Note: the PDK is modified. The flow below ran on ASAP7 with modified .lib files, in which the cells' delays, pin capacitances and power were randomly rescaled. The results are therefore not those of the original ASAP7. The other PDK files (.lef, .gds, wire RC) are unchanged.

--- src/rtl/jpeg_stream_tx.sv ---
// JPEG byte stream sender: a runtime-length header fetched from a ROM, then the
// entropy-coded scan with 0xFF byte stuffing, RSTn markers and a closing EOI.
// All byte transfers use valid/ready handshakes.
module jpeg_stream_tx #(
  parameter int MAX_HDR_BYTES = 1024,
  parameter int HDR_AW        = $clog2(MAX_HDR_BYTES)
) (
  input  logic              clk,
  input  logic              n_rst,
  input  logic              i_start,
  input  logic [HDR_AW:0]   i_hdr_len,
  output logic [HDR_AW-1:0] o_hdr_addr,
  input  logic [7:0]        i_hdr_data,
  input  logic [7:0]        i_data,
  input  logic              i_valid,
  input  logic              i_restart,
  input  logic              i_last,
  output logic              o_ready,
  output logic [7:0]        o_data,
  output logic              o_valid,
  input  logic              i_ready,
  output logic              o_last,
  output logic              o_busy
);

  typedef enum logic [2:0] {
    S_IDLE, S_HDR, S_DATA, S_STUFF, S_RST0, S_RST1, S_EOI0, S_EOI1
  } state_t;

  state_t state, state_d;

  logic [HDR_AW:0] hdr_len;    // latched header length
  logic [HDR_AW:0] iss_cnt;    // ROM reads issued
  logic [HDR_AW:0] out_cnt;    // header bytes loaded into the output register
  logic            rd_pend;    // a ROM read was issued last cycle, data is on i_hdr_data
  logic            buf_vld;    // prefetch buffer holds a header byte
  logic [7:0]      buf_data;
  logic            pend_last;  // sideband of the most recently accepted scan byte
  logic            pend_rst;
  logic [2:0]      rst_cnt;

  logic       load_ok, xfer, accept;
  logic       hdr_have, hdr_take, hdr_issue;
  logic       ld, ld_last, rst_inc, busy_clr;
  logic [7:0] ld_data;

  // The output register can take a new byte when empty or draining this cycle.
  assign load_ok = !o_valid | i_ready;
  assign xfer    = o_valid & i_ready;
  assign o_ready = (state == S_DATA) & load_ok;
  assign accept  = o_ready & i_valid;

  // At most one header byte is ever in flight or buffered, so a read is only
  // issued when nothing will be left over after this cycle's load.
  assign hdr_have  = buf_vld | rd_pend;
  assign hdr_take  = (state == S_HDR) & hdr_have & load_ok;
  assign hdr_issue = (state == S_HDR) & (iss_cnt < hdr_len) & !(hdr_have & !hdr_take);

  // State register.
  always_ff @(posedge clk) begin
    if (!n_rst) state <= S_IDLE;
    else        state <= state_d;
  end

  // Next state and the byte to load into the output register.
  always_comb begin
    state_d  = state;
    ld       = 1'b0;
    ld_data  = 8'h00;
    ld_last  = 1'b0;
    rst_inc  = 1'b0;
    busy_clr = 1'b0;
    case (state)
      S_IDLE: begin
        if (i_start) state_d = (i_hdr_len != '0) ? S_HDR : S_DATA;
      end
      S_HDR: begin
        if (hdr_take) begin
          ld      = 1'b1;
          ld_data = buf_vld ? buf_data : i_hdr_data;
        end
        if (out_cnt == hdr_len && xfer) state_d = S_DATA;
      end
      S_DATA: begin
        if (accept) begin
          ld      = 1'b1;
          ld_data = i_data;
          if (i_data == 8'hFF) state_d = S_STUFF;
          else if (i_last)     state_d = S_EOI0;
          else if (i_restart)  state_d = S_RST0;
        end
      end
      S_STUFF: begin
        if (load_ok) begin
          ld      = 1'b1;
          ld_data = 8'h00;
          if (pend_last)     state_d = S_EOI0;
          else if (pend_rst) state_d = S_RST0;
          else               state_d = S_DATA;
        end
      end
      S_RST0: begin
        if (load_ok) begin
          ld      = 1'b1;
          ld_data = 8'hFF;
          state_d = S_RST1;
        end
      end
      S_RST1: begin
        if (load_ok) begin
          ld      = 1'b1;
          ld_data = {5'b11010, rst_cnt};
          rst_inc = 1'b1;
          state_d = S_DATA;
        end
      end
      S_EOI0: begin
        if (load_ok) begin
          ld      = 1'b1;
          ld_data = 8'hFF;
          state_d = S_EOI1;
        end
      end
      S_EOI1: begin
        // D9 sits in the output register flagged by o_last; finish on its transfer.
        if (o_valid && o_last) begin
          if (i_ready) begin
            busy_clr = 1'b1;
            state_d  = S_IDLE;
          end
        end else if (load_ok) begin
          ld      = 1'b1;
          ld_data = 8'hD9;
          ld_last = 1'b1;
        end
      end
      default: state_d = S_IDLE;
    endcase
  end

  // Output register: holds while stalled, empties when drained with nothing new.
  always_ff @(posedge clk) begin
    if (!n_rst) begin
      o_data  <= 8'h00;
      o_valid <= 1'b0;
      o_last  <= 1'b0;
    end else if (ld) begin
      o_data  <= ld_data;
      o_valid <= 1'b1;
      o_last  <= ld_last;
    end else if (i_ready) begin
      o_valid <= 1'b0;
      o_last  <= 1'b0;
    end
  end

  // Header fetch, scan sideband capture, restart counter and busy flag.
  always_ff @(posedge clk) begin
    if (!n_rst) begin
      hdr_len    <= '0;
      iss_cnt    <= '0;
      out_cnt    <= '0;
      o_hdr_addr <= '0;
      rd_pend    <= 1'b0;
      buf_vld    <= 1'b0;
      buf_data   <= 8'h00;
      pend_last  <= 1'b0;
      pend_rst   <= 1'b0;
      rst_cnt    <= 3'd0;
      o_busy     <= 1'b0;
    end else begin
      rd_pend <= hdr_issue;
      if (state == S_IDLE && i_start) begin
        hdr_len    <= i_hdr_len;
        iss_cnt    <= '0;
        out_cnt    <= '0;
        o_hdr_addr <= '0;
        buf_vld    <= 1'b0;
        rst_cnt    <= 3'd0;
        o_busy     <= 1'b1;
      end
      if (hdr_issue) begin
        o_hdr_addr <= o_hdr_addr + 1'b1;
        iss_cnt    <= iss_cnt + 1'b1;
      end
      if (hdr_take) begin
        buf_vld <= 1'b0;
        out_cnt <= out_cnt + 1'b1;
      end else if (rd_pend) begin
        buf_vld  <= 1'b1;
        buf_data <= i_hdr_data;
      end
      if (accept) begin
        pend_last <= i_last;
        pend_rst  <= i_restart;
      end
      if (rst_inc)  rst_cnt <= rst_cnt + 1'b1;
      if (busy_clr) o_busy  <= 1'b0;
    end
  end

endmodule
--- config.mk ---
export PLATFORM = asap7
export DESIGN_NAME = jpeg_stream_tx
export DESIGN_NICKNAME = d
export VERILOG_FILES = /design/src/rtl/jpeg_stream_tx.sv
export SDC_FILE = /design/constraint.sdc
export NUM_CORES = 1
export LEC_CHECK = 0
export BUFFER_PORTS_ARGS = -buffer_cell BUFx2_ASAP7_75t_R
export CAP_MARGIN = 20
export CELL_PAD_IN_SITES_DETAIL_PLACEMENT = 1
export CELL_PAD_IN_SITES_GLOBAL_PLACEMENT = 1
export CORE_ASPECT_RATIO = 1.75
export CORE_MARGIN = 2.5
export CORE_UTILIZATION = 40
export CORNER = TC
export CTS_CLUSTER_SIZE = 25
export DETAILED_ROUTE_END_ITERATION = 10
export PLACE_DENSITY_LB_ADDON = 0.2
export SLEW_MARGIN = 40
export SYNTH_ARGS = -nofsm -noshare
export SYNTH_HDL_FRONTEND = slang
export SYNTH_SLANG_ARGS = --single-unit
export TC_NLDM_LIB_FILES = /design/modified/asap7sc7p5t_AO_RVT_TT_nldm_211120.lib /design/modified/asap7sc7p5t_INVBUF_RVT_TT_nldm_220122.lib /design/modified/asap7sc7p5t_OA_RVT_TT_nldm_211120.lib /design/modified/asap7sc7p5t_SIMPLE_RVT_TT_nldm_211120.lib /design/modified/asap7sc7p5t_SEQ_RVT_TT_nldm_220123.lib
--- constraint.sdc ---
# times in ps, capacitances in fF
create_clock -name clk -period 230 [get_ports clk]
set_clock_uncertainty 15 [all_clocks]
set_input_delay 0 -clock clk [delete_from_list [all_inputs] [get_ports clk]]
set_output_delay 0 -clock clk [all_outputs]
set_load 5 [all_outputs]
--- asap7_excerpts/config.mk ---
# Excerpt of asap7/config.mk
# The design's config.mk overrides what is set with ?=.
export DONT_USE_CELLS          = *x1p*_ASAP7* *xp*_ASAP7*
export DONT_USE_CELLS          += SDF* ICG*
export MIN_ROUTING_LAYER       ?= M2
export MIN_CLK_ROUTING_LAYER   ?= M4
export MAX_ROUTING_LAYER       ?= M7
--- asap7_excerpts/tech.lef ---
# Excerpt of asap7/lef/asap7_tech_1x_201209.lef
LAYER M2
  TYPE ROUTING ;
  DIRECTION HORIZONTAL ;
  WIDTH 0.018 ;
  PITCH 0.045 0.036 ;
END M2
LAYER M3
  TYPE ROUTING ;
  DIRECTION VERTICAL ;
  PITCH 0.036 ;
  WIDTH 0.018 ;
END M3
LAYER M4
  TYPE ROUTING ;
  DIRECTION HORIZONTAL ;
  PITCH 0.048 ;
  WIDTH 0.024 ;
END M4
LAYER M5
  TYPE ROUTING ;
  DIRECTION VERTICAL ;
  PITCH 0.048 ;
  WIDTH 0.024 ;
END M5
LAYER M6
  TYPE ROUTING ;
  DIRECTION HORIZONTAL ;
  PITCH 0.064 ;
  WIDTH 0.032 ;
END M6
LAYER M7
  TYPE ROUTING ;
  DIRECTION VERTICAL ;
  PITCH 0.064 ;
  WIDTH 0.032 ;
  TYPE ROUTING ;
  DIRECTION VERTICAL ;
END M7
# Excerpt of asap7/lef/asap7sc7p5t_28_R_1x_220121a.lef
SITE asap7sc7p5t
  CLASS CORE ;
  SIZE 0.054 BY 0.270 ;
END asap7sc7p5t
--- asap7_excerpts/setRC.tcl ---
# Excerpt of asap7/setRC.tcl
# Resistance in kohm and capacitance in fF, per um of wire. Final timing uses extracted values instead.
set_layer_rc -layer M2 -resistance 4.62311E-02 -capacitance 1.84542E-01
set_layer_rc -layer M3 -resistance 3.63251E-02 -capacitance 1.53955E-01
set_layer_rc -layer M4 -resistance 2.03083E-02 -capacitance 1.89434E-01
set_layer_rc -layer M5 -resistance 1.93005E-02 -capacitance 1.71593E-01
set_layer_rc -layer M6 -resistance 1.18619E-02 -capacitance 1.76146E-01
set_layer_rc -layer M7 -resistance 1.25311E-02 -capacitance 1.47030E-01
set_wire_rc -signal -resistance 3.23151E-02 -capacitance 1.73323E-01
set_wire_rc -clock -resistance 5.13971E-02 -capacitance 1.44549E-01
--- asap7_excerpts/modified/cells.lib ---
/* modified .lib (not the original values) */
/* An excerpt, not the whole library; the values are the modified ones that the flow read. Cells:
   for some kinds of gate, the type with the most total area after synthesis of the first run. It
   also covers part of the worst setup path after layout of the first run. Delay tables are given
   for some arcs of that path, cut to the rows and columns near its slews and loads. Of an arc's
   conditions, only those that set its delay on the path are kept. The other tables are samples, cut
   to their first index points. Units and nominal conditions, the same in each file, are given once.
   Other cells, attributes and tables are omitted. */
/* /design/modified/asap7sc7p5t_AO_RVT_TT_nldm_211120.lib (modified) */
library (asap7sc7p5t_AO_RVT_TT_nldm_211120) {
  delay_model : table_lookup;
  capacitive_load_unit (1,ff);
  leakage_power_unit : "1pW";
  time_unit : "1ps";
  voltage_unit : "1V";
  input_threshold_pct_fall : 50;
  input_threshold_pct_rise : 50;
  nom_voltage : 0.7;
  output_threshold_pct_fall : 50;
  output_threshold_pct_rise : 50;
  slew_lower_threshold_pct_fall : 10;
  slew_lower_threshold_pct_rise : 10;
  slew_upper_threshold_pct_fall : 90;
  slew_upper_threshold_pct_rise : 90;
  lu_table_template (delay_template_7x7_x1) {
    variable_1 : input_net_transition;
    variable_2 : total_output_net_capacitance;
  }
  cell (AO21x1_ASAP7_75t_R) {
    area : 0.08748;
    leakage_power () {
      value : 104.346;
    }
    pin (Y) {
      direction : output;
      function : "(A1 * A2) + (B)";
    }
    pin (A1) {
      direction : input;
      capacitance : 0.355856;
    }
    pin (A2) {
      direction : input;
      capacitance : 0.364813;
    }
    pin (B) {
      direction : input;
      capacitance : 0.365272;
    }
  }
  cell (AOI21x1_ASAP7_75t_R) {
    area : 0.11664;
    pin (Y) {
      direction : output;
      function : "(!A1 * !B) + (!A2 * !B)";
      timing () {
        related_pin : "A2";
        timing_sense : negative_unate;
        timing_type : combinational;
        cell_rise (delay_template_7x7_x1) {
          index_1 ("5, 10, 20, 40");
          index_2 ("2.88, 5.76");
          values ( \
            "14.5736, 23.2799", \
            "15.6754, 24.3977", \
            "17.7974, 26.5159", \
            "21.7143, 30.6702" \
          );
        }
      }
    }
    pin (A1) {
      direction : input;
      capacitance : 0.712013;
    }
    pin (A2) {
      direction : input;
      capacitance : 0.616505;
    }
    pin (B) {
      direction : input;
      capacitance : 0.725997;
    }
  }
}
/* /design/modified/asap7sc7p5t_INVBUF_RVT_TT_nldm_220122.lib (modified) */
library (asap7sc7p5t_INVBUF_RVT_TT_nldm_211120) {
  lu_table_template (delay_template_7x7_x1) {
    variable_1 : input_net_transition;
    variable_2 : total_output_net_capacitance;
  }
  power_lut_template (power_template_7x7_x1) {
    variable_1 : input_transition_time;
    variable_2 : total_output_net_capacitance;
  }
  cell (BUFx2_ASAP7_75t_R) {
    area : 0.0729;
    leakage_power () {
      value : 115.962;
    }
    pin (Y) {
      direction : output;
      function : "A";
      timing () {
        related_pin : "A";
        timing_sense : positive_unate;
        timing_type : combinational;
        cell_rise (delay_template_7x7_x1) {
          index_1 ("5, 10");
          index_2 ("1.44, 2.88");
          values ( \
            "12.3402, 14.7562", \
            "13.6355, 16.0008" \
          );
        }
      }
      internal_power () {
        related_pin : "A";
        rise_power (power_template_7x7_x1) {
          index_1 ("5, 10, 20");
          index_2 ("1.44, 2.88");
          values ( \
            "0.123393, 0.129294", \
            "0.120805, 0.126216", \
            "0.115418, 0.118872" \
          );
        }
      }
    }
    pin (A) {
      direction : input;
      capacitance : 0.45948;
    }
  }
  cell (INVx1_ASAP7_75t_R) {
    area : 0.04374;
    leakage_power () {
      value : 34.788;
    }
    pin (Y) {
      direction : output;
      function : "!A";
      timing () {
        related_pin : "A";
        timing_sense : negative_unate;
        timing_type : combinational;
        cell_rise (delay_template_7x7_x1) {
          index_1 ("5, 10, 20");
          index_2 ("0.72, 1.44, 2.88");
          values ( \
            "7.04529, 10.0381, 15.887", \
            "8.87335, 11.8482, 17.6592", \
            "11.8251, 15.574, 21.5879" \
          );
        }
      }
    }
    pin (A) {
      direction : input;
      capacitance : 0.51454;
    }
  }
}
/* /design/modified/asap7sc7p5t_OA_RVT_TT_nldm_211120.lib (modified) */
library (asap7sc7p5t_OA_RVT_TT_nldm_211120) {
  lu_table_template (delay_template_7x7_x1) {
    variable_1 : input_net_transition;
    variable_2 : total_output_net_capacitance;
  }
  power_lut_template (power_template_7x7_x1) {
    variable_1 : input_transition_time;
    variable_2 : total_output_net_capacitance;
  }
  cell (OA211x2_ASAP7_75t_R) {
    area : 0.11664;
    pin (Y) {
      direction : output;
      function : "(A1 * B * C) + (A2 * B * C)";
      timing () {
        related_pin : "B";
        timing_sense : positive_unate;
        timing_type : combinational;
        when : "(A1 * A2 * C)";
        cell_fall (delay_template_7x7_x1) {
          index_1 ("5, 10, 20");
          index_2 ("1.44, 2.88, 5.76");
          values ( \
            "32.6337, 36.3622, 42.3403", \
            "34.2569, 38.0166, 43.9595", \
            "37.3263, 41.0679, 47.051" \
          );
        }
      }
    }
    pin (A1) {
      direction : input;
      capacitance : 0.429521;
    }
    pin (A2) {
      direction : input;
      capacitance : 0.454879;
    }
    pin (B) {
      direction : input;
      capacitance : 0.346555;
    }
    pin (C) {
      direction : input;
      capacitance : 0.35592;
    }
  }
  cell (OA21x2_ASAP7_75t_R) {
    area : 0.10206;
    leakage_power () {
      value : 160.04;
    }
    pin (Y) {
      direction : output;
      function : "(A1 * B) + (A2 * B)";
      internal_power () {
        related_pin : "B";
        when : "(!A1 * A2)";
        rise_power (power_template_7x7_x1) {
          index_1 ("5, 10, 20");
          index_2 ("1.44, 2.88, 5.76");
          values ( \
            "0.144171, 0.151138, 0.158206", \
            "0.141097, 0.147854, 0.155103", \
            "0.137624, 0.140752, 0.148625" \
          );
        }
      }
    }
    pin (A1) {
      direction : input;
      capacitance : 0.488122;
    }
    pin (A2) {
      direction : input;
      capacitance : 0.514704;
    }
    pin (B) {
      direction : input;
      capacitance : 0.503936;
    }
  }
}
/* /design/modified/asap7sc7p5t_SIMPLE_RVT_TT_nldm_211120.lib (modified) */
library (asap7sc7p5t_SIMPLE_RVT_TT_nldm_211120) {
  lu_table_template (delay_template_7x7_x1) {
    variable_1 : input_net_transition;
    variable_2 : total_output_net_capacitance;
  }
  cell (AND4x1_ASAP7_75t_R) {
    area : 0.10206;
    leakage_power () {
      value : 89.364;
    }
    pin (Y) {
      direction : output;
      function : "(A * B * C * D)";
      timing () {
        related_pin : "A";
        timing_sense : positive_unate;
        timing_type : combinational;
        cell_rise (delay_template_7x7_x1) {
          index_1 ("5, 10, 20");
          index_2 ("0.72, 1.44, 2.88");
          values ( \
            "19.0197, 21.9987, 27.04", \
            "19.8348, 22.8394, 27.8435", \
            "21.722, 24.6979, 29.722" \
          );
        }
      }
    }
    pin (A) {
      direction : input;
      capacitance : 0.410288;
    }
    pin (B) {
      direction : input;
      capacitance : 0.381239;
    }
    pin (C) {
      direction : input;
      capacitance : 0.37902;
    }
    pin (D) {
      direction : input;
      capacitance : 0.391768;
    }
  }
  cell (MAJx2_ASAP7_75t_R) {
    area : 0.13122;
    leakage_power () {
      value : 194.675;
    }
    pin (Y) {
      direction : output;
      function : "(A * B) + (A * C) + (B * C)";
      timing () {
        related_pin : "A";
        timing_sense : positive_unate;
        timing_type : combinational;
        cell_rise (delay_template_7x7_x1) {
          index_1 ("5, 10");
          index_2 ("1.44, 2.88");
          values ( \
            "13.302, 15.6624", \
            "14.2074, 16.5631" \
          );
        }
      }
    }
    pin (A) {
      direction : input;
      capacitance : 0.519928;
    }
    pin (B) {
      direction : input;
      capacitance : 0.981108;
    }
    pin (C) {
      direction : input;
      capacitance : 0.834339;
    }
  }
  cell (NAND2x1_ASAP7_75t_R) {
    area : 0.08748;
    leakage_power () {
      value : 66.6019;
    }
    pin (Y) {
      direction : output;
      function : "(!A) + (!B)";
      timing () {
        related_pin : "A";
        timing_sense : negative_unate;
        timing_type : combinational;
        cell_rise (delay_template_7x7_x1) {
          index_1 ("5, 10");
          index_2 ("0.72, 1.44, 2.88");
          values ( \
            "9.96202, 12.8076, 18.3579", \
            "11.6088, 14.5478, 20.0796" \
          );
        }
      }
    }
    pin (A) {
      direction : input;
      capacitance : 0.683226;
    }
    pin (B) {
      direction : input;
      capacitance : 0.683328;
    }
  }
  cell (NOR2x1_ASAP7_75t_R) {
    area : 0.08748;
    leakage_power () {
      value : 84.5247;
    }
    pin (Y) {
      direction : output;
      function : "(!A * !B)";
      timing () {
        related_pin : "A";
        timing_sense : negative_unate;
        timing_type : combinational;
        cell_rise (delay_template_7x7_x1) {
          index_1 ("5, 10, 20");
          index_2 ("0.72, 1.44");
          values ( \
            "8.73638, 11.3774", \
            "10.1517, 12.8136", \
            "12.3989, 15.3609" \
          );
        }
      }
    }
    pin (A) {
      direction : input;
      capacitance : 0.771047;
    }
    pin (B) {
      direction : input;
      capacitance : 0.783229;
    }
  }
  cell (OR3x1_ASAP7_75t_R) {
    area : 0.08748;
    leakage_power () {
      value : 63.2234;
    }
    pin (Y) {
      direction : output;
      function : "(A) + (B) + (C)";
    }
    pin (A) {
      direction : input;
      capacitance : 0.396311;
    }
    pin (B) {
      direction : input;
      capacitance : 0.370552;
    }
    pin (C) {
      direction : input;
      capacitance : 0.370743;
    }
  }
  cell (OR4x1_ASAP7_75t_R) {
    area : 0.10206;
    pin (Y) {
      direction : output;
      function : "(A) + (B) + (C) + (D)";
      timing () {
        related_pin : "B";
        timing_sense : positive_unate;
        timing_type : combinational;
        cell_fall (delay_template_7x7_x1) {
          index_1 ("5, 10, 20");
          index_2 ("0.72, 1.44");
          values ( \
            "25.0667, 28.0366", \
            "25.8093, 28.7868", \
            "27.4015, 30.3711" \
          );
        }
      }
    }
    pin (A) {
      direction : input;
      capacitance : 0.399437;
    }
    pin (B) {
      direction : input;
      capacitance : 0.369743;
    }
    pin (C) {
      direction : input;
      capacitance : 0.367011;
    }
    pin (D) {
      direction : input;
      capacitance : 0.380045;
    }
  }
  cell (XOR2x2_ASAP7_75t_R) {
    area : 0.16038;
    leakage_power () {
      value : 145.97;
    }
    pin (Y) {
      direction : output;
      function : "(A * !B) + (!A * B)";
      timing () {
        related_pin : "A";
        timing_sense : positive_unate;
        timing_type : combinational;
        when : "!B";
        cell_fall (delay_template_7x7_x1) {
          index_1 ("10, 20, 40");
          index_2 ("1.44, 2.88");
          values ( \
            "17.0896, 19.3364", \
            "19.073, 21.3129", \
            "23.1193, 25.3605" \
          );
        }
      }
    }
    pin (A) {
      direction : input;
      capacitance : 0.79192;
    }
    pin (B) {
      direction : input;
      capacitance : 0.835947;
    }
  }
}
/* /design/modified/asap7sc7p5t_SEQ_RVT_TT_nldm_220123.lib (modified) */
library (asap7sc7p5t_SEQ_RVT_TT_nldm_220123) {
  lu_table_template (delay_template_7x7) {
    variable_1 : input_net_transition;
    variable_2 : total_output_net_capacitance;
  }
  power_lut_template (passive_power_template_7x1) {
    variable_1 : input_transition_time;
  }
  cell (DFFHQNx1_ASAP7_75t_R) {
    area : 0.2916;
    leakage_power () {
      value : 220.548;
    }
    pin (QN) {
      direction : output;
      function : "IQN";
      timing () {
        related_pin : "CLK";
        timing_sense : non_unate;
        timing_type : rising_edge;
        cell_fall (delay_template_7x7) {
          index_1 ("5, 10, 20");
          index_2 ("0.72, 1.44, 2.88");
          values ( \
            "39.9489, 44.5536, 51.8715", \
            "41.4791, 46.0825, 53.4011", \
            "44.3579, 48.9627, 56.2798" \
          );
        }
      }
    }
    pin (CLK) {
      direction : input;
      capacitance : 0.365547;
      internal_power () {
        when : "(!D * !QN)";
        fall_power (passive_power_template_7x1) {
          index_1 ("5, 10");
          values ( \
            "0.361517, 0.359355" \
          );
        }
      }
    }
    pin (D) {
      direction : input;
      capacitance : 0.430293;
    }
    ff (IQN,IQNN) {
      clocked_on : "CLK";
      next_state : "!D";
    }
  }
}
# results with the modified .lib
### After elaboration in Yosys (flattened, before gate mapping)

Index checks and enable logic that the tools add are counted.

| operators by class | value |
|---|---|
| $add $sub $neg | 4 |
| order comparisons | 1 |
| equal/unequal tests | 19 |
| muxes and demuxes | 46 |
| bitwise operators | 12 |
| reduce and logical (&&, ||, !) cells | 19 |

Operators by type and width:

| cell | count |
|---|---|
| $mux 8 | 7 |
| $mux 3 | 16 |
| $pmux 8 s5 | 1 |
| $mux 11 | 3 |
| $pmux 3 s8 | 1 |
| $add 11x1->11 const B | 2 |
| $mux 10 | 2 |
| $ne 2x2->1 const B | 8 |
| $mux 1 | 14 |
| $eq 3x3->1 const B | 4 |
| $eq 11x11->1 | 1 |
| $lt 11x11->1 | 1 |
| $reduce_bool 11->1 | 1 |
| $add 10x1->10 const B | 1 |
| $reduce_and 10->1 | 1 |
| $reduce_bool 2->1 | 5 |
| $and 1x1->1 | 8 |
| $eq 8x8->1 const B | 1 |
| $eq 3x2->1 const B | 2 |
| $reduce_or 2->1 | 3 |
| $ne 4x3->1 const B | 1 |
| $pmux 1 s4 | 1 |
| $reduce_or 4->1 | 1 |
| $add 3x1->3 const B | 1 |
| other kinds (9) | 15 |

| word-level totals | value |
|---|---|
| register bits after elaboration | 72 |
| bits of input ports | 34 |
| output and inout bits | 22 |

### Depth between registers and ports, before layout

Gate-level depths: netlist of the first run.

| logic depth | value |
|---|---|
| depth in word-level cells | 8 |
| mapped depth | 9 |
| depth with buffers taken out | 7 |

### Worst setup path before layout of the first run

Ideal clock, no wire load.

| path | value |
|---|---|
| path type | flip-flop to flip-flop |
| start point | register iss_cnt[2] |
| end point | register o_hdr_addr[7] |
| library setup time | 8.8 ps |
| arrival | 233.9 ps |
| required time | 206.2 ps |
| setup slack | -27.7 ps |
| cell stages (with the launch flop) | 10 |
| path buffers | 2 |
| period minus slack after synthesis | 257.7 ps |
| cells stage by stage | DFFHQNx1 INVx2 OA211x2 AO221x1 OA21x2 OAI21x1 BUFx2 AND5x1 OR3x1 BUFx3 |

| between the ends | value |
|---|---|
| longest elaborated chain between the ends | 4 |
| elaborated cells between the ends (all ways) | 5 |
| classes of those cells | 1 x order compare; 1 x mux; 2 x bitwise; 1 x reduce/logical |

Ends and longest elaborated chain:

| element | line | text |
|---|---|---|
| start: declaration | 33 | `logic [HDR_AW:0] iss_cnt;` |
| start signal: assignment | 184 | `iss_cnt <= iss_cnt + 1'b1;` |
| $lt 11x11->1 (*) | 57 | `assign hdr_issue = (state == S_HDR) & (iss_cnt < hdr_len) & !(hdr_have & !hdr_take);` |
| $and 1x1->1 (*) (2 in series) | 57 |  |
| $mux 10 or $reduce_bool 2->1 (tied branches) | n/a |  |
| end signal: assignment | 183 | `o_hdr_addr <= o_hdr_addr + 1'b1;` |
| end: declaration | 12 | `output logic [HDR_AW-1:0] o_hdr_addr,` |

Every way passes the cells marked *; elsewhere a longest branch is shown, timed or not.
A chain may end at the register's enable or synchronous reset.

### Worst setup path after layout of the first run

| path | value |
|---|---|
| start point | register hdr_len[1] |
| end point | register state[1] |

| between the ends | value |
|---|---|
| longest elaborated chain between the ends | 4 |

Ends and longest elaborated chain:

| element | line | text |
|---|---|---|
| start: declaration | 32 | `logic [HDR_AW:0] hdr_len;` |
| start signal: assignment | 174 | `hdr_len <= i_hdr_len;` |
| $eq 11x11->1 | 82 | `if (out_cnt == hdr_len && xfer) state_d = S_DATA;` |
| $logic_and 1x1->1 | 82 |  |
| $ne 2x1->1 (no source line) | n/a |  |
| $reduce_and 10->1 (no source line) | n/a |  |
| end signal: assignment | 62 | `else state <= state_d;` |
| end: declaration | 30 | `state_t state, state_d;` |

Every way passes these cells.

### The excerpt's cells in the synthesized netlist of the first run

Instances and area:

| cell type | count | area (um^2) |
|---|---|---|
| DFFHQNx1 | 72 | 20.995 |
| BUFx2 | 63 | 4.593 |
| OA21x2 | 38 | 3.878 |
| OA211x2 | 29 | 3.383 |
| AND4x1 | 31 | 3.164 |
| OR3x1 | 35 | 3.062 |
| INVx1 | 65 | 2.843 |
| NOR2x1 | 30 | 2.624 |
| AO21x1 | 27 | 2.362 |
| NAND2x1 | 24 | 2.100 |
| XOR2x2 | 10 | 1.604 |
| AOI21x1 | 10 | 1.166 |
| OR4x1 | 11 | 1.123 |
| MAJx2 | 2 | 0.262 |
| types not in the excerpt (19) | 101 | 10.920 |
| all cells | 548 | 64.079 |

### Slew, load and delay along the final worst setup path of the first run

With extracted wires. A load is pins plus wire; the timer also models wire resistance, so a delay can differ from the table's value at that load.

| start of the path | value |
|---|---|
| path type | flip-flop to flip-flop |
| launch clock arrival | 43.8 ps |

Arcs:

| cell type | arc | edge in and out | wire delay to the input (ps) | slew at the input (ps) | load (fF) | arc delay (ps) |
|---|---|---|---|---|---|---|
| DFFHQNx1 | CLK to QN | rise to fall | 0.0 | 15.8 | 2.66 | 53.8 |
| XOR2x2 | A to Y | fall to fall | 0.3 | 29.9 | 0.52 | 19.6 |
| OR4x1 | B to Y | fall to fall | 0.0 | 5.6 | 0.90 | 25.8 |
| OR5x1 | E to Y | fall to fall | 0.2 | 11.1 | 0.47 | 33.0 |
| OR5x1 | A to Y | fall to fall | 0.1 | 10.2 | 1.05 | 28.9 |
| AOI21x1 | A2 to Y | fall to rise | 0.1 | 13.5 | 3.55 | 18.3 |
| OAI21x1 | B to Y | rise to fall | 0.3 | 29.8 | 0.78 | 13.4 |
| OA211x2 | B to Y | fall to fall | 0.1 | 14.1 | 0.53 | 33.1 |

| end of the path | value |
|---|---|
| arrival | 271.0 ps |
| required time | 254.0 ps |
| setup slack | -16.9 ps |

# results with the modified .lib
==> impl_metrics.yaml, run 1 <==
sta:
  max_freq_ghz: 4.050
  period_share_pct: 107.4
  worstMarginPinSlew_ps: 68.01
  maxSlewHeadroom_pct: 78.75
  fin_ws_ps: -16.94
  rsz0062_at_grt: "true"
  tns_ps: -213.5
  slew_violations: 0
  setup_viol: 21
  fin_crit_ps: 246.9
  hold_viol_final: 0
clock_tree:
  clock_sinks: 72
  cts_tree: "done"
  clock_path_buffers: 2
  htreeDepth: 3
  clk_latency_ps: 44
  cts_buffers: 9
  cts_root_buf: "BUFx4"
  path_clk_slew_ps: 16
grt:
  grt_use_total_pct: 6.662
  grt_start_max_net_pins: 31
  grt_pass1_wl_um: 2726
  grt_pass1_vias: 5584
  grt-ovfl-total: 0
worst_setup_path:
  cp.required_ps: 254
  r2r-end: "state[1]"
  slowest_stage: "DFFHQNx1"
  cp_max_fo: 5
  worstPathCellList: "XOR2x2, OR4x1, OR5x1, OR5x1, AOI21x1, OAI21x1, OA211x2"
  crit_path_start_kind: "flop"
  crit_path_end_kind: "flop"
  regToRegSetupSlack_ps: -17
  worstPathArrival_ps: 271
  critPathMaxStageDelay_ps: 54
  path_class: "reg -> reg"
  reg2regPathDepth: 7
  cp_common_cell: "OR5x1"
  r2r-start: "hdr_len[1]"
die:
  die_h_um: 21.74
  start_util_pct: 40.94
  core_um2: 156.5
  fp.dieW_um: 14.57
  rows: 61
  design.die.area_um2: 316.7
  ioPinCount: 56
logic_synthesis:
  synth.largest_area_cell: "DFFHQNx1"
  synth_cells: 548
  ys_seq_elements: 72
  ys_seq_area_share_pct: 32.76
  yosysWarnings: 1
  syn_area_per_cell_um2: 0.1169
  netlist.area_leader.share_pct: 32.76
  synthesis.area_um2: 64.08
  synth_fp_nets: 582
  synthTopCellsByArea: "DFFHQNx1, BUFx2, OA21x2"
  yosysUniqueCellTypes: 33
cells_and_area:
  fin_cells: 845
  final_cell_mix: "BUFx2, BUFx3, DFFHQNx1"
  drive_gt1_share_pct: 51.59
  diodes: 0
  fillers: 1198
  final_common_cell: "BUFx2"
  nets: 753
  syn2layout_area_growth_pct: 30.31
worst_hold_path:
  min_to: "out_cnt[9]"
  hold_path_class: "in -> reg"
  hold_depth: 6
  worstHoldStart: "i_start"
placed_design:
  gp_congestion: 0.5565
  dp_hpwl_um: 1289
  port_buffers: 55
  dpl.cell_count: 735
routing:
  dr.first_iter.drc_count: 127
  wl_um: 1797
  wl_per_cell_um: 2.127
  antenna_left: 0
  via_per_inst: 6.464
  vias: 5462
  drt_pass1_iterations: 3
  drc: 0
run_status:
  violations: "setup timing"
  status: "finished with violations"
power_and_ir_drop:
  p_leak_nw: 73.85
  vdd_drop_max_v: 0.004083
  power_density_mw_per_mm2: 16300
job:
  drv_cap: 0
routing by layer:
| metal | global-route usage [%] | wire [µm] |
|---|---|---|
| M5 | 1.915 | 56 |
| M3 | 16.81 | 1071 |
| M2 | 10.49 | 558 |
| M6 | 0 | 0 |
| M7 | 0 | 0 |
| M4 | 2.382 | 110 |
through the flow:
stage	setup slack, ps	utilization (%)	cell area [µm²]	power [W]	hold WS, ps
finish	-16.94	53.34	83.50	0.001361	1.116
global route	-23.12	53.34	83.50	0.001415	0.1636
CTS	-14.60	52.22	81.74	0.001311	0.01932
detailed placement	-14.68	47.18	73.85	0.001068	15.52
global placement	-10.80	47.18	73.85	0.001060	15.31
floorplan	-20.99	-	64.49	0.0009039	7.197
synth_stat cells, drive strengths merged:
cell type and number:
OR2 14, XNOR2 5, AO21 27, OA22 1, OR5 4, AO221 6, DFFHQN 72, BUF 68
OA21 38, MAJ 2, AO32 4, AND4 31, OA211 29, AO211 1, AO222 1, OR4 11
AND2 17, AOI221 1, OAI21 8, AOI21 10, INV 66, AOI22 1, AND5 4, NAND2 25
XOR2 10, AO22 4, AND3 23, OR3 35, NOR2 30
worst max path at each step:
stage | startpoint | to | slack (ps) | cells past startpoint
floorplan | iss_cnt[2] | o_hdr_addr[7] | -21 | 9
global placement | out_cnt[0] | out_cnt[10] | -11 | 7
detailed placement | hdr_len[3] | o_hdr_addr[1] | -15 | 9
CTS | hdr_len[1] | state[1] | -15 | 7
finish | hdr_len[1] | state[1] | -17 | 7
global route | hdr_len[3] | o_hdr_addr[1] | -23 | 9
area by class of cell:
cell class                 instances  area [µm²]  share of cell area (%)
clock buffer                      13       1.618                   1.938
clock inverter                     2      0.1458                  0.1746
inverter                          66       2.916                   3.492
multi-input combinational        342       35.74                   42.80
sequential                        72       21.00                   25.14
tap                              122       3.558                   4.261
timing repair buffer             228       18.53                   22.19
state kept, by name (all words and copies together), names as in the netlist, 3 cells and up:
register,count
buf_data,8
hdr_len,11
iss_cnt,11
o_data,8
o_hdr_addr,10
out_cnt,11
rst_cnt,3
state,3
report_power, final:
| group | switching, W | internal (W) |
|---|---|---|
| sequential | 0.0000469 | 0.000316 |
| clock | 0.000117 | 0.0000950 |
| combinational | 0.000394 | 0.000393 |
critical path: cells and delay by family (launching register included):
kind | cells | cell delay [ps]
xor+xnor | 1 | 20
compound gates | 3 | 65
flops | 1 | 54
simple gates | 3 | 88
cell families (layout without fill, tap and decap cells):
family / Yosys count / in the layout / synth area share (%)
flip-flops: 72 / 72 / 32.76
XOR/XNOR: 15 / 15 / 3.754
AO/OA/AOI/OAI: 131 / 131 / 22.62
AND/OR/NAND/NOR: 194 / 194 / 27.90
buffers and inverters: 134 / 309 / 12.56
adder cells (fa/ha/maj): 2 / 2 / 0.4096
timing repair:
item                                    in CTS  in global routing
resized for setup                            2                 15
endpoints found under the setup margin      21                 37
hold endpoints to repair                    47                  1
gates cloned                                 0                  1
pin swaps                                   10                 14
hold buffers                                77                  1
setup buffers                                5                 11
(Power assumes the default switching activity.)
==> run 2: changes to the inputs <==
--- a/config.mk
+++ b/config.mk
@@ -10,9 +10,9 @@
 export CELL_PAD_IN_SITES_DETAIL_PLACEMENT = 1
 export CELL_PAD_IN_SITES_GLOBAL_PLACEMENT = 1
 export CORE_ASPECT_RATIO = 1.75
-export CORE_MARGIN = 2.5
 export CORE_UTILIZATION = 40
 export CORNER = TC
+export CTS_BUF_LIST = BUFx2_ASAP7_75t_R
 export CTS_CLUSTER_SIZE = 25
 export DETAILED_ROUTE_END_ITERATION = 10
 export PLACE_DENSITY_LB_ADDON = 0.2
==> constraint.sdc (replaced) <==
# times in ps, capacitances in fF
create_clock -name clk -period 230 [get_ports clk]
set_clock_uncertainty 15 [all_clocks]
set_input_delay 0 -clock clk [delete_from_list [all_inputs] [get_ports clk]]
set_output_delay 0 -clock clk [all_outputs]
set_load 1 [all_outputs]
# results with the modified .lib
==> run 2 against run 1 <==
Net effect:
- the flow still finishes with violations (setup timing)
- sequential power shrank 1%
- wire length grew 4.6%
- worst setup slack lost 3.3 ps
- critical path type unchanged
- largest cell class unchanged
==> impl_metrics.yaml, run 2 (same netlist as run 1, synthesis figures left out) <==
grt:
  grt_pass1_wl_um: 2845
  grt-ovfl-total: 0
  grt_pass1_vias: 5757
  grt_use_total_pct: 10.34
  grt_start_max_net_pins: 37
clock_tree:
  clock_sinks: 72
  cts_buffers: 9
  path_clk_slew_ps: 25
  htreeDepth: 3
  clock_path_buffers: 2
  cts_tree: "done"
  cts_root_buf: "BUFx2"
  clk_latency_ps: 45
power_and_ir_drop:
  power_frac_seq_pct: 27.2
  power_density_mw_per_mm2: 15630
  p_leak_nw: 74.58
  p_switching_w: 0.0005496
  vdd_drop_max_v: 0.004514
  p_int_w: 0.0007687
  swShare_pct: 41.69
  power.share.clock_pct: 12.9
  comb_power_share_pct: 59.9
worst_setup_path:
  worstPathArrival_ps: 276
  path_class: "reg -> reg"
  worstPathCellList: "BUFx3, XOR2x2, AO221x1, OR5x1, OR5x1, AOI21x1, OAI21x1, OA211x2"
  cp_max_fo: 5
  slowest_stage: "DFFHQNx1"
  cp.required_ps: 256
  path_depth: 8
  r2r-end: "state[1]"
  worst-path-buf-inv: 1
  path_delay_family: "compound AO/OA/AOI/OAI gates"
  crit_path_end_kind: "flop"
  crit_path_start_kind: "flop"
  r2r-start: "hdr_len[2]"
  cp_common_cell: "OR5x1"
  critPathMaxStageDelay_ps: 52
  reg2regPathDepth: 8
  regToRegSetupSlack_ps: -20
routing:
  wl_um: 1879
  wl_m3_um: 1144
  antenna_left: 0
  wl_m2_um: 577
  wl_per_cell_um: 2.180
  route.m4.wl_um: 85
  via_per_inst: 6.588
  vias: 5679
  drt_pass1_iterations: 4
  drc: 0
  dr.first_iter.drc_count: 105
placed_design:
  gp_congestion: 0.5485
  port_buffers: 55
  place_ws_ps: -14.91
  dpl.cell_count: 736
  dp_hpwl_um: 1231
run_status:
  status: "finished with violations"
  violations: "setup timing"
cells_and_area:
  nets: 769
  fillers: 1204
  drive_gt1_share_pct: 52.03
  largestRegisters: "hdr_len x11, iss_cnt x11, out_cnt x11"
  fin_cells: 862
  diodes: 0
  final_cell_mix: "BUFx2, BUFx3, DFFHQNx1"
  multi_input_area_um2: 35.52
  seq_area_um2: 21.00
  syn2layout_area_growth_pct: 31.65
  final_common_cell: "BUFx2"
sta:
  setup_viol: 26
  hold_viol_final: 0
  maxSlewHeadroom_pct: 71.62
  rsz0062_at_grt: "true"
  period_share_pct: 108.8
  max_freq_ghz: 3.995
  fin_ws_ps: -20.29
  slew_violations: 0
  worstMarginPinSlew_ps: 90.82
  fin_crit_ps: 250.3
die:
  fp.dieW_um: 11.57
  start_util_pct: 40.94
  rows: 61
  ioPinCount: 56
  die_h_um: 18.74
  design.die.area_um2: 216.8
  core_um2: 156.5
worst_hold_path:
  hold_depth: 5
  min_to: "o_data[7]"
  worstHoldStart: "i_data[7]"
  hold_path_class: "in -> reg"
job:
  drv_cap: 0
## run 2: per-stage QoR
step                util [%]  setup TNS (ps)  cell area, µm²  power (W)  hold WS, ps
floorplan                  -          -344.3           64.68  0.0008706        7.197
global placement       47.35          -193.1           74.11   0.001021        15.28
detailed placement     47.35          -279.3           74.11   0.001034        15.29
CTS                    53.19          -253.5           83.27   0.001280       0.2236
global route           53.89          -499.9           84.36   0.001369      0.01471
finish                 53.89          -340.0           84.36   0.001318        2.780
## run 2: metal layers
layer	up-vias	track usage, %	share of wire (%)
M7	-	0	0
M6	0	0	0
M5	0	3.388	3.8
M4	61	1.987	4.5
M3	250	26.58	61
M2	3121	17.24	31
M1	2247	-	-
## run 2: cell type report
class	instances	share of cell area, %
clock buffers	9	0.7777
clock inverters	7	0.6740
inverters	66	3.457
multi-input cells	342	42.10
flip-flops and latches	72	24.89
well taps	122	4.217
repair buffers	244	23.89
## run 2: how the worst max path moves through the flow
stage	start	end	slack, ps
final	hdr_len[2]	state[1]	-20
after global routing	hdr_len[2]	state[1]	-25
after CTS	hdr_len[2]	state[1]	-18
after detailed placement	out_cnt[0]	state[1]	-15
after global placement	hdr_len[1]	state[1]	-12
after floorplan	o_valid	state[1]	-20
## run 2: timing repair
action	CTS	global route
setup buffers	5	2
setup endpoints to repair	35	46
pin swaps	10	14
gates resized for setup	10	12
cloned	3	4
hold buffers	95	1
endpoints found under the hold margin	50	1
## run 2: power groups by stage
stage	Clock, W	Sequential (W)	Combinational, W
2_1_floorplan	0	0.000370	0.000500
3_3_place_gp	0	0.000367	0.000654
3_5_place_dp	0	0.000368	0.000665
4_1_cts	0.000170	0.000358	0.000752
5_1_grt	0.000180	0.000363	0.000826
6_report	0.000170	0.000358	0.000790
## run 2: worst register-to-register path, stage delays in order (launching register included)
cell	delay (ps)
DFFHQNx1	52
BUFx3	17
XOR2x2	15
AO221x1	22
OR5x1	32
OR5x1	30
AOI21x1	18
OAI21x1	12
OA211x2	33
==> run 3: changes to the inputs <==
==> constraint.sdc (replaced) <==
# times in ps, capacitances in fF
create_clock -name clk -period 250 [get_ports clk]
set_clock_uncertainty 15 [all_clocks]
set_input_delay 0 -clock clk [delete_from_list [all_inputs] [get_ports clk]]
set_output_delay 0 -clock clk [all_outputs]
set_load 1 [all_outputs]
# results with the modified .lib
==> run 3 against run 2 <==
Net effect:
- the flow now finishes without violations
- wire length shrank 15%
- clock power shrank 16%
- final area shrank 5.7%
- non-clock buffer count shrank 41
==> impl_metrics.yaml, run 3 (same netlist as run 1, synthesis figures left out) <==
run_status:
  status: "finished, final reports clean"
worst_setup_path:
  crit_path_start_kind: "flop"
  crit_path_end_kind: "flop"
  path_class: "reg -> reg"
  cp_max_fo: 4
  worstPathArrival_ps: 267
  cp.required_ps: 268
grt:
  grt_start_max_net_pins: 41
  grt-ovfl-total: 0
  grt_pass1_wl_um: 2493
  grt_pass1_vias: 5370
  grt_use_total_pct: 8.907
die:
  core_um2: 156.5
  die_h_um: 18.74
  start_util_pct: 40.94
  design.die.area_um2: 216.8
  ioPinCount: 56
  fp.dieW_um: 11.57
  rows: 61
sta:
  max_freq_ghz: 4.016
  worstMarginPinSlew_ps: 95.97
  period_share_pct: 99.61
  fin_crit_ps: 249.0
  fin_ws_ps: 0.9832
  setup_viol: 0
  slew_violations: 0
  rsz0062_at_grt: "true"
  maxSlewHeadroom_pct: 70.01
  hold_viol_final: 0
cells_and_area:
  nets: 728
  fin_cells: 821
  syn2layout_area_growth_pct: 24.21
  diodes: 0
  final_common_cell: "BUFx2"
  fillers: 1181
  drive_gt1_share_pct: 48.50
  final_cell_mix: "BUFx2, DFFHQNx1, INVx1"
  largestRegisters: "hdr_len x11, iss_cnt x11, out_cnt x11"
power_and_ir_drop:
  vdd_drop_max_v: 0.005143
  swShare_pct: 41.06
  power_density_mw_per_mm2: 13480
  p_total_w: 0.001073
  p_leak_nw: 66.28
  comb_power_share_pct: 56.0
  power_frac_seq_pct: 30.8
  power.share.clock_pct: 13.3
  p_int_w: 0.0006322
  p_switching_w: 0.0004405
job:
  drv_cap: 0
clock_tree:
  cts_root_buf: "BUFx2"
  clock_sinks: 72
  path_clk_slew_ps: 23
  cts_buffers: 9
  htreeDepth: 3
  clock_path_buffers: 2
  cts_tree: "done"
  clk_latency_ps: 44
placed_design:
  place_ws_ps: -0.3385
  dp_hpwl_um: 1126
  dpl.cell_count: 696
  port_buffers: 55
  gp_congestion: 0.5466
worst_hold_path:
  hold_path_class: "in -> reg"
routing:
  antenna_left: 0
  wl_per_cell_um: 1.938
  drt_pass1_iterations: 3
  vias: 5293
  dr.first_iter.drc_count: 84
  via_per_inst: 6.447
  drc: 0
  wl_um: 1591
-- run 3: metrics by stage --
step | instance area (µm²) | utilization [%] | hold WS [ps] | TNS (ps)
final | 79.59 | 50.85 | 0.8651 | 0
after global routing | 79.59 | 50.85 | 0.04870 | -18.01
after CTS | 78.15 | 49.93 | 0.2162 | 0
after detailed placement | 70.20 | 44.85 | 15.54 | -0.5329
after global placement | 70.20 | 44.85 | 15.47 | 0
after floorplan | 64.27 | - | 7.197 | 0
-- run 3: path summary, 6_finish.rpt --
kind	from	endpoint	slack [ps]	depth (start not counted)
worst max-delay path	hdr_len[1]	state[2]	1	9
worst min-delay path	n_rst	rd_pend	0.9	3
worst max register to register	hdr_len[1]	state[2]	1	9
worst min register to register	o_hdr_addr[5]	o_hdr_addr[5]	42	2
-- run 3: layout make-up --
| class | instances | area [µm²] | area share (%) |
|---|---|---|---|
| clock inverter | 7 | 0.4520 | 0.5679 |
| timing repair buffer | 203 | 15.70 | 19.73 |
| clock buffer | 9 | 0.6561 | 0.8243 |
| tap | 122 | 3.558 | 4.470 |
| sequential | 72 | 21.00 | 26.38 |
| inverter | 66 | 2.901 | 3.645 |
| multi-input combinational | 342 | 35.33 | 44.39 |
-- run 3: critical path, stage by stage (launching register included) --
cell	delay, ps
DFFHQNx1	48
BUFx3	16
XOR2x2	15
OR4x1	24
OR5x1	34
OR5x1	29
AOI21x1	17
BUFx3	16
AO21x1	13
AND2x2	13
-- run 3: power by group through the flow --
| stage | Combinational [W] | Clock [W] | Sequential [W] |
|---|---|---|---|
| floorplan | 0.000446 | 0 | 0.000340 |
| global placement | 0.000530 | 0 | 0.000341 |
| detailed placement | 0.000535 | 0 | 0.000342 |
| CTS | 0.000582 | 0.000144 | 0.000331 |
| global route | 0.000636 | 0.000154 | 0.000334 |
| finish | 0.000601 | 0.000142 | 0.000330 |
-- run 3: what timing repair did --
item,CTS,global route
setup endpoints to repair,4,16
setup buffers,4,7
hold endpoints to repair,48,9
gates resized for setup,0,2
pin swaps,0,6
hold buffers,89,9
-- run 3: routing by layer --
layer | global-route usage [%] | vias to the layer above | routed length, µm | part of all wire [%]
M7 | 0 | - | 0 | 0
M6 | 0 | 0 | 0 | 0
M5 | 2.801 | 0 | 50 | 3.1
M4 | 1.767 | 48 | 73 | 4.6
M3 | 22.05 | 187 | 937 | 59
M2 | 15.92 | 2893 | 529 | 33
M1 | - | 2165 | - | -
